### src/rtl/load_store_unit_if.sv
// Core-side request/response and data_mem-side port bundle of the load/store unit.
interface load_store_unit_if #(
  parameter int unsigned AWIDTH = 8,
  parameter int unsigned DWIDTH = 32
);
  logic              req_valid;
  logic              req_ready;
  logic              req_we;
  logic [1:0]        req_size;
  logic              req_unsigned;
  logic [AWIDTH-1:0] req_addr;
  logic [DWIDTH-1:0] req_wdata;
  logic              resp_valid;
  logic              resp_ready;
  logic [DWIDTH-1:0] resp_rdata;
  logic              resp_err;
  logic [AWIDTH-1:0] mem_addr;
  logic [DWIDTH-1:0] mem_wdata;
  logic              mem_wen;
  logic [3:0]        mem_wmask;
  logic [DWIDTH-1:0] mem_rdata;

  modport slave (
    input  req_valid, req_we, req_size, req_unsigned, req_addr, req_wdata, resp_ready, mem_rdata,
    output req_ready, resp_valid, resp_rdata, resp_err, mem_addr, mem_wdata, mem_wen, mem_wmask
  );

  modport master (
    output req_valid, req_we, req_size, req_unsigned, req_addr, req_wdata, resp_ready, mem_rdata,
    input  req_ready, resp_valid, resp_rdata, resp_err, mem_addr, mem_wdata, mem_wen, mem_wmask
  );
endinterface

### src/rtl/load_store_unit.sv
// Single-outstanding load/store unit: checks alignment and range, performs a one-cycle
// data_mem access, and returns a registered, extended response.
module load_store_unit #(
  parameter int unsigned AWIDTH = 8,
  parameter int unsigned DWIDTH = 32
) (
  input logic              clk,
  input logic              rst_n,
  load_store_unit_if.slave lsu_bus
);

  typedef enum logic [1:0] {
    StIdle   = 2'd0,
    StAccess = 2'd1,
    StResp   = 2'd2
  } state_e;

  state_e            r_state, w_state_d;
  logic              r_we, w_we_d;
  logic [1:0]        r_size, w_size_d;
  logic              r_unsigned, w_unsigned_d;
  logic [AWIDTH-1:0] r_addr, w_addr_d;
  logic [DWIDTH-1:0] r_wdata, w_wdata_d;
  logic [DWIDTH-1:0] r_rdata, w_rdata_d;
  logic              r_err, w_err_d;

  logic [AWIDTH:0]   w_nbytes;
  logic [AWIDTH:0]   w_end;
  logic              w_req_err;
  logic [3:0]        w_req_lanes;
  logic [3:0]        w_lanes;
  logic [DWIDTH-1:0] w_req_wdata;
  logic [DWIDTH-1:0] w_load_data;

  function automatic logic [3:0] lane_mask(input logic [1:0] size);
    case (size)
      2'b00:   return 4'b0001;
      2'b01:   return 4'b0011;
      default: return 4'b1111;
    endcase
  endfunction

  always_comb begin
    case (lsu_bus.req_size)
      2'b00:   w_nbytes = (AWIDTH+1)'(1);
      2'b01:   w_nbytes = (AWIDTH+1)'(2);
      default: w_nbytes = (AWIDTH+1)'(4);
    endcase
  end

  // One extra bit so the end address can be compared against 2**AWIDTH without wrapping.
  assign w_end = {1'b0, lsu_bus.req_addr} + w_nbytes;

  assign w_req_err = (lsu_bus.req_size == 2'b11) ||
                     ((lsu_bus.req_size == 2'b01) && lsu_bus.req_addr[0]) ||
                     ((lsu_bus.req_size == 2'b10) && (lsu_bus.req_addr[1:0] != 2'b00)) ||
                     (w_end > {1'b1, {AWIDTH{1'b0}}});

  assign w_req_lanes = lane_mask(lsu_bus.req_size);
  assign w_lanes     = lane_mask(r_size);
  assign w_req_wdata = lsu_bus.req_wdata & {{8{w_req_lanes[3]}}, {8{w_req_lanes[2]}},
                                            {8{w_req_lanes[1]}}, {8{w_req_lanes[0]}}};

  always_comb begin
    case (r_size)
      2'b00:   w_load_data = {{(DWIDTH-8){~r_unsigned & lsu_bus.mem_rdata[7]}},
                              lsu_bus.mem_rdata[7:0]};
      2'b01:   w_load_data = {{(DWIDTH-16){~r_unsigned & lsu_bus.mem_rdata[15]}},
                              lsu_bus.mem_rdata[15:0]};
      default: w_load_data = lsu_bus.mem_rdata;
    endcase
  end

  always_comb begin
    w_state_d    = r_state;
    w_we_d       = r_we;
    w_size_d     = r_size;
    w_unsigned_d = r_unsigned;
    w_addr_d     = r_addr;
    w_wdata_d    = r_wdata;
    w_rdata_d    = r_rdata;
    w_err_d      = r_err;
    unique case (r_state)
      StIdle: begin
        if (lsu_bus.req_valid) begin
          w_we_d       = lsu_bus.req_we;
          w_size_d     = lsu_bus.req_size;
          w_unsigned_d = lsu_bus.req_unsigned;
          w_addr_d     = lsu_bus.req_addr;
          w_wdata_d    = w_req_wdata;
          if (w_req_err) begin
            w_err_d   = 1'b1;
            w_rdata_d = '0;
            w_state_d = StResp;
          end else begin
            w_state_d = StAccess;
          end
        end
      end
      StAccess: begin
        w_err_d   = 1'b0;
        w_rdata_d = r_we ? '0 : w_load_data;
        w_state_d = StResp;
      end
      StResp: begin
        if (lsu_bus.resp_ready) w_state_d = StIdle;
      end
      default: w_state_d = StIdle;
    endcase
  end

  always_ff @(posedge clk or negedge rst_n) begin
    if (!rst_n) begin
      r_state    <= StIdle;
      r_we       <= 1'b0;
      r_size     <= 2'b00;
      r_unsigned <= 1'b0;
      r_addr     <= '0;
      r_wdata    <= '0;
      r_rdata    <= '0;
      r_err      <= 1'b0;
    end else begin
      r_state    <= w_state_d;
      r_we       <= w_we_d;
      r_size     <= w_size_d;
      r_unsigned <= w_unsigned_d;
      r_addr     <= w_addr_d;
      r_wdata    <= w_wdata_d;
      r_rdata    <= w_rdata_d;
      r_err      <= w_err_d;
    end
  end

  assign lsu_bus.req_ready  = (r_state == StIdle);
  assign lsu_bus.resp_valid = (r_state == StResp);
  assign lsu_bus.resp_rdata = r_rdata;
  assign lsu_bus.resp_err   = r_err;
  assign lsu_bus.mem_addr   = r_addr;
  assign lsu_bus.mem_wdata  = r_wdata;
  assign lsu_bus.mem_wen    = (r_state == StAccess) && r_we;
  assign lsu_bus.mem_wmask  = lsu_bus.mem_wen ? w_lanes : 4'b0000;

endmodule

### src/flat_wrapper.sv
// flat-port wrapper written by rule: the top's interface ports become plain ports
module load_store_unit_flat 
#(
  parameter int unsigned AWIDTH = 8,
  parameter int unsigned DWIDTH = 32
)
  (clk, rst_n, lsu_bus_req_valid, lsu_bus_req_we, lsu_bus_req_size, lsu_bus_req_unsigned, lsu_bus_req_addr, lsu_bus_req_wdata, lsu_bus_resp_ready, lsu_bus_mem_rdata, lsu_bus_req_ready, lsu_bus_resp_valid, lsu_bus_resp_rdata, lsu_bus_resp_err, lsu_bus_mem_addr, lsu_bus_mem_wdata, lsu_bus_mem_wen, lsu_bus_mem_wmask);
  load_store_unit_if #(.AWIDTH(AWIDTH), .DWIDTH(DWIDTH)) lsu_bus_i ();
  input logic clk;
  input logic rst_n;
  input wire logic [$bits(lsu_bus_i.req_valid)-1:0] lsu_bus_req_valid;
  input wire logic [$bits(lsu_bus_i.req_we)-1:0] lsu_bus_req_we;
  input wire logic [$bits(lsu_bus_i.req_size)-1:0] lsu_bus_req_size;
  input wire logic [$bits(lsu_bus_i.req_unsigned)-1:0] lsu_bus_req_unsigned;
  input wire logic [$bits(lsu_bus_i.req_addr)-1:0] lsu_bus_req_addr;
  input wire logic [$bits(lsu_bus_i.req_wdata)-1:0] lsu_bus_req_wdata;
  input wire logic [$bits(lsu_bus_i.resp_ready)-1:0] lsu_bus_resp_ready;
  input wire logic [$bits(lsu_bus_i.mem_rdata)-1:0] lsu_bus_mem_rdata;
  output wire logic [$bits(lsu_bus_i.req_ready)-1:0] lsu_bus_req_ready;
  output wire logic [$bits(lsu_bus_i.resp_valid)-1:0] lsu_bus_resp_valid;
  output wire logic [$bits(lsu_bus_i.resp_rdata)-1:0] lsu_bus_resp_rdata;
  output wire logic [$bits(lsu_bus_i.resp_err)-1:0] lsu_bus_resp_err;
  output wire logic [$bits(lsu_bus_i.mem_addr)-1:0] lsu_bus_mem_addr;
  output wire logic [$bits(lsu_bus_i.mem_wdata)-1:0] lsu_bus_mem_wdata;
  output wire logic [$bits(lsu_bus_i.mem_wen)-1:0] lsu_bus_mem_wen;
  output wire logic [$bits(lsu_bus_i.mem_wmask)-1:0] lsu_bus_mem_wmask;
  assign lsu_bus_i.req_valid = lsu_bus_req_valid;
  assign lsu_bus_i.req_we = lsu_bus_req_we;
  assign lsu_bus_i.req_size = lsu_bus_req_size;
  assign lsu_bus_i.req_unsigned = lsu_bus_req_unsigned;
  assign lsu_bus_i.req_addr = lsu_bus_req_addr;
  assign lsu_bus_i.req_wdata = lsu_bus_req_wdata;
  assign lsu_bus_i.resp_ready = lsu_bus_resp_ready;
  assign lsu_bus_i.mem_rdata = lsu_bus_mem_rdata;
  assign lsu_bus_req_ready = lsu_bus_i.req_ready;
  assign lsu_bus_resp_valid = lsu_bus_i.resp_valid;
  assign lsu_bus_resp_rdata = lsu_bus_i.resp_rdata;
  assign lsu_bus_resp_err = lsu_bus_i.resp_err;
  assign lsu_bus_mem_addr = lsu_bus_i.mem_addr;
  assign lsu_bus_mem_wdata = lsu_bus_i.mem_wdata;
  assign lsu_bus_mem_wen = lsu_bus_i.mem_wen;
  assign lsu_bus_mem_wmask = lsu_bus_i.mem_wmask;
  load_store_unit #(.AWIDTH(AWIDTH), .DWIDTH(DWIDTH)) u_core (.clk(clk), .rst_n(rst_n), .lsu_bus(lsu_bus_i));
endmodule
### config.mk
export PLATFORM = ihp-sg13g2
export DESIGN_NAME = load_store_unit_flat
export DESIGN_NICKNAME = d
export VERILOG_FILES = /design/src/rtl/load_store_unit_if.sv /design/src/rtl/load_store_unit.sv /design/src/flat_wrapper.sv
export SDC_FILE = /design/constraint.sdc
export NUM_CORES = 1
export LEC_CHECK = 0
export ABC_CLOCK_PERIOD_IN_PS = 1900
export BUFFER_PORTS_ARGS = -buffer_cell sg13g2_buf_2
export CAP_MARGIN = 10
export CORE_MARGIN = 22
export CORE_UTILIZATION = 52
export DETAILED_ROUTE_END_ITERATION = 6
export HOLD_SLACK_MARGIN = 0.06
export PLACE_DENSITY = 0.89
export SLEW_MARGIN = 25
export SYNTH_ARGS = -nofsm -noshare
export SYNTH_HDL_FRONTEND = slang
export SYNTH_SLANG_ARGS = --single-unit
### constraint.sdc
create_clock -name clk -period 1.9 [get_ports clk]
set_input_delay 0.38 -clock clk [delete_from_list [all_inputs] [get_ports clk]]
set_output_delay 0.38 -clock clk [all_outputs]
set_load 0.01 [all_outputs]
# Word level (Yosys, flattened, before mapping)
# Cells that the tools add are included.
# totals
reg_bits	79
in_bits	80
out_inout_bits	80
word_cells	53
# op_classes
addsub	1
n_lt_le_gt_ge	1
n_eq_ne	9
mux	16
n_bitwise	4
reduce_logical	14
# ops
cell	n
$pmux W32 S2	2
$mux W32	3
$and A32 B32 Y32	1
$pmux W4 S2	2
$add A8 B3 Y9	1
$gt A9 B9 Y1 const B	1
$eq A2 B1 Y1 const B	3
$eq A2 B2 Y1 const B	3
$logic_not A2 Y1	3
$mux W2	3
$pmux W2 S3	1
$pmux W3 S2	1
$mux W4	1
$ne A2 B2 Y1 const B	2
$reduce_and A2 Y1	2
$reduce_bool A2 Y1	2
$logic_and A1 B1 Y1	3
$logic_or A1 B1 Y1	3
$reduce_and A3 Y1	1
$and A1 B1 Y1	2
$mux W1	2
$ne A2 B1 Y1 const B	1
$pmux W1 S2	1
$not A1 Y1	1

# Logic depth before layout (Yosys ltp)
# depth
ltp_word	8
mapped_depth	7
mapped_depth_nobuf	5

# Worst setup path after synthesis
# No wires, ideal clock.
# synth_path
path_type	input to register
start	input port lsu_bus_req_size[1]
end	register u_core.r_rdata[10], in the netlist u_core.lsu_bus.resp_rdata[10]
setup_ns	0.117
arrival_time_ns	1.090
required_ns	1.783
setup_slack_ns	0.693
path_stages	7
path_buffers	3
path_cell_list	buf_4 -> a21o_1 -> a21oi_2 -> or2_1 -> buf_8 -> buf_16 -> a21o_1
# synth_via
elab_chain_len	7
elab_cells_between_ends	14
classes_between	add/sub (1); order compare (1); eq/ne (4); mux (1); reduce/logical (7)
# synth_rtl
item	line	rtl
from (decl)	flat_wrapper.sv:13	input wire logic [$bits(lsu_bus_i.req_size)-1:0] lsu_bus_req_size;
$eq A2 B1 Y1 or $logic_not A2 Y1 (tied branches)	load_store_unit.sv:44, load_store_unit.sv:55	
$pmux W3 S2 or $logic_and A1 B1 Y1 (tied branches)	load_store_unit.sv:44, load_store_unit.sv:55	
$add A8 B3 Y9 or $logic_or A1 B1 Y1 (tied branches)	load_store_unit.sv:52, load_store_unit.sv:54	
$gt A9 B9 Y1 or $logic_or A1 B1 Y1 (tied branches)	load_store_unit.sv:57, load_store_unit.sv:55	
$logic_or A1 B1 Y1 *	load_store_unit.sv:56	((lsu_bus.req_size == 2'b10) && (lsu_bus.req_addr[1:0] != 2'b00)) ||
$ne A2 B1 Y1 (no source line) *	-	
$reduce_and A3 Y1 (no source line) *	-	
to (signal assigned)	load_store_unit.sv:129	r_rdata <= w_rdata_d;
to (decl)	load_store_unit.sv:24	logic [DWIDTH-1:0] r_rdata, w_rdata_d;
# Every way passes the cells marked *; elsewhere a longest branch is shown, timed or not.
# A chain may end at the register's enable or synchronous reset.

# Worst setup path in the final report
# layout_path
start	register u_core.r_state[0]
end	output port lsu_bus_mem_wmask[1]
# layout_via
elab_chain_len	3
# layout_rtl
item	line	rtl
from (decl)	load_store_unit.sv:18	state_e r_state, w_state_d;
from (signal assigned)	load_store_unit.sv:114	r_state <= StIdle;
from (signal assigned)	load_store_unit.sv:123	r_state <= w_state_d;
$eq A2 B1 Y1	load_store_unit.sv:140	assign lsu_bus.mem_wen = (r_state == StAccess) && r_we;
$logic_and A1 B1 Y1	load_store_unit.sv:140	
$mux W4	load_store_unit.sv:141	assign lsu_bus.mem_wmask = lsu_bus.mem_wen ? w_lanes : 4'b0000;
to (decl)	flat_wrapper.sv:26	output wire logic [$bits(lsu_bus_i.mem_wmask)-1:0] lsu_bus_mem_wmask;
# Every way passes these cells.

==> impl_metrics.ini <==
[timing]
tns_ns = 0
setup_viol = 0
finalCritPeriodShare_pct = 78.9
slew_viol_final = 0
post-route-min-period_ns = 1.50
worstMarginPinSlew_ns = 0.314
relSlewSlack_pct = 87.5
rsz0062_at_grt = false
finalClockSkew_ns = 0.00203
hold_slack_ns = 0.225
max_freq_ghz = 0.667
hold_violations = 0
drv_fanout = 1

[synthesis]
synth_comb_area_leader = compound AO/OA/AOI/OAI gates
syn_avg_cell_area_um2 = 19.8
synth-seq-area-share_pct = 62.4
synth_area_leaders = dfrbpq_1 62%, o21ai_1 8.3%, nand2_1 6.8%
synthMuxAreaShare_pct = 5.85
synth.distinct_cells = 25
yosys.area_share.simple_pct = 13.4
synth_compound_area_share_pct = 13.6
synth_top_area_share_pct = 62.4
yosysWarningCount = 1
syn_inst = 313
synth_area_mm2 = 0.00621
synthXorXnorAreaFrac_pct = 0
ys_ff_latch = 79
yosys.area.top_type = dfrbpq_1
synthesis.nets = 393

[worst_setup_path]
crit_type = flop to output port
cp-start-kind = flop
cp.required_ns = 1.52
slowest_stage = dfrbpq_1
crit_family = simple AND/OR/NAND/NOR gates
worstPathMaxFanout = 5
reg2reg_to = u_core.lsu_bus.mem_addr[5]
end_kind = output port
ff2ff_path_depth = 6
max_stage_delay_ns = 0.22
path_buf_inv = 1
critPathMostFrequentCell = nor2b_1
reg2reg_setup_slack_ns = 0.65
path_cells = nor2b_1 > and2_1 > nor2b_1 > buf_2
crit_cells = 4
cp_data_arrival_time_ns = 1.12
reg2reg_from = u_core.r_state[0]

[grt]
grt_pass1_vias = 3088
grt_pass1_wl_um = 22000
grt_max_degree = 17
grt_overflow_total = 0
antenna_found_initial = 0
grt_usage_pct = 8.54

[detailed_routing]
drcViolationCount = 0
vias_per_cell = 5.64
ant_nets = 0
vias = 2872
avgRoutedWirePerCell_um = 28.8
first_pass_iters = 4
dr.first_iter.drc_count = 129
wl_um = 14700

[final_layout]
drive_gt1_share_pct = 35.8
syn_to_final_growth_pct = 30.4
stdcell_area_mm2 = 0.00809
final_cell_mix = 162 x buf_2, 79 x dfrbpq_1, 58 x nand2_1
finalNetCount = 590
final_common_cell = buf_2
fillers = 534
antennaDiodeCount = 0

[clock_tree]
cts_buffers = 17
clock-root-buffer = buf_4
cts_resized = 0
ctsHoldBuffers = 0
postCtsSetupBuffers = 0
clock-sinks = 79
cts_tree = built
clk_transition_reported_paths_ns = 0.03
clock_latency_ns = 0.32
cts_max_level = 4
cts.path.max_buffers = 2

[run_status]
outcome = finished with violations
violations = fanout limit

[hold_path]
hold_path_class = input port to flop
min_from = lsu_bus_req_valid
worst_hold_path.endpoint = u_core.r_state[0]
hold_depth = 2

[power]
p_sw_uw = 1370
peakVddDrop_v = 0.00891
power.density_mw_per_mm2 = 715
p_clk_share_pct = 18.0
pwr-share-comb_pct = 24.2
seq_power_share_pct = 57.8
leakage_uw = 0.274
p_int_uw = 4420
swShare_pct = 23.6

[placement]
place_congestion = 0.604
dp_hpwl_um = 12400
dpl_cell_area_mm2 = 0.00769
io_buffers = 159

[die]
top_level_ports = 160
fp-row-count = 28
core_mm2 = 0.0115
design.die.area_mm2 = 0.0235
fp.dieH_um = 153
fp.dieW_um = 153
initial_core_util_pct = 53.8
taps = 0

[run]
drv_cap = 0
-- registers in the layout, summed over array words and instances, names as in the netlist --
name / flops
u_core.lsu_bus.resp_rdata: 32
u_core.r_size: 2
u_core.lsu_bus.mem_addr: 8
u_core.lsu_bus.resp_err: 1
u_core.r_unsigned: 1
u_core.r_state: 2
u_core.r_we: 1
u_core.lsu_bus.mem_wdata: 32
-- power groups by stage --
stage | combinational (uW) | clock [uW] | sequential, uW
finish | 1400 | 1040 | 3340
global route | 1530 | 1120 | 3400
CTS | 1420 | 1060 | 3350
detailed placement | 1420 | 0 | 3370
global placement | 1370 | 0 | 3350
floorplan | 641 | 0 | 3420
-- per-layer routing --
layer   GRT usage [%]  share of wire, %  vias up  wire (um)
Metal5              0                 0        -          0
Metal3           13.6                45       28       6610
Metal1              -                 -     1523          -
Metal2           21.5                54     1321       7960
Metal4              0              0.58        0         85
-- logic make-up after synthesis --
kind of cell / Yosys count
buffers and inverters: 28
AND/OR/NAND/NOR: 101
AO/OA/AOI/OAI: 85
multiplexers: 20
flip-flops: 79
-- per-stage QoR --
stage	power [uW]	instances	utilization, %	worst slack, ns
final	5790	509	70.1	0.400
after global routing	6050	509	70.1	0.303
after CTS	5830	509	70.1	0.395
after detailed placement	4780	491	66.7	0.462
after global placement	4720	491	66.7	0.509
after floorplan	4060	313	-	0.693
-- synth_stat cells --
cell	n
buf_8	2
nand2_1	58
nand3_1	16
a21oi_2	1
nand2b_2	1
buf_4	3
or3_1	1
and2_1	10
nor2_1	4
dfrbpq_1	79
or2_1	2
nand3b_1	1
buf_1	15
o21ai_1	57
and3_1	1
inv_1	3
nand2b_1	2
buf_2	4
nor2b_1	3
buf_16	1
or4_1	1
a21oi_1	9
a21o_1	18
nor3_2	1
mux2_1	20
-- area by class of cell --
type / count / area, um^2 / share of cell area [%]
clock buffer: 17 / 392 / 4.85
clock inverter: 1 / 5.44 / 0.0673
inverter: 3 / 16.3 / 0.202
multi-input combinational: 206 / 2040 / 25.2
sequential: 79 / 3870 / 47.8
timing repair buffer: 203 / 1770 / 21.8
-- worst max-delay path by stage --
stage / startpoint / end / slack (ns)
finish: u_core.r_state[0] / lsu_bus_mem_wmask[1] / 0.40
global route: u_core.r_state[0] / lsu_bus_mem_wmask[1] / 0.30
CTS: u_core.r_state[0] / lsu_bus_mem_wmask[1] / 0.39
detailed placement: lsu_bus_req_size[1] / u_core.lsu_bus.resp_rdata[2] / 0.46
global placement: lsu_bus_req_size[1] / u_core.lsu_bus.resp_rdata[5] / 0.51
floorplan: lsu_bus_req_size[1] / u_core.lsu_bus.resp_rdata[10] / 0.69
(Power assumes the default switching activity.)
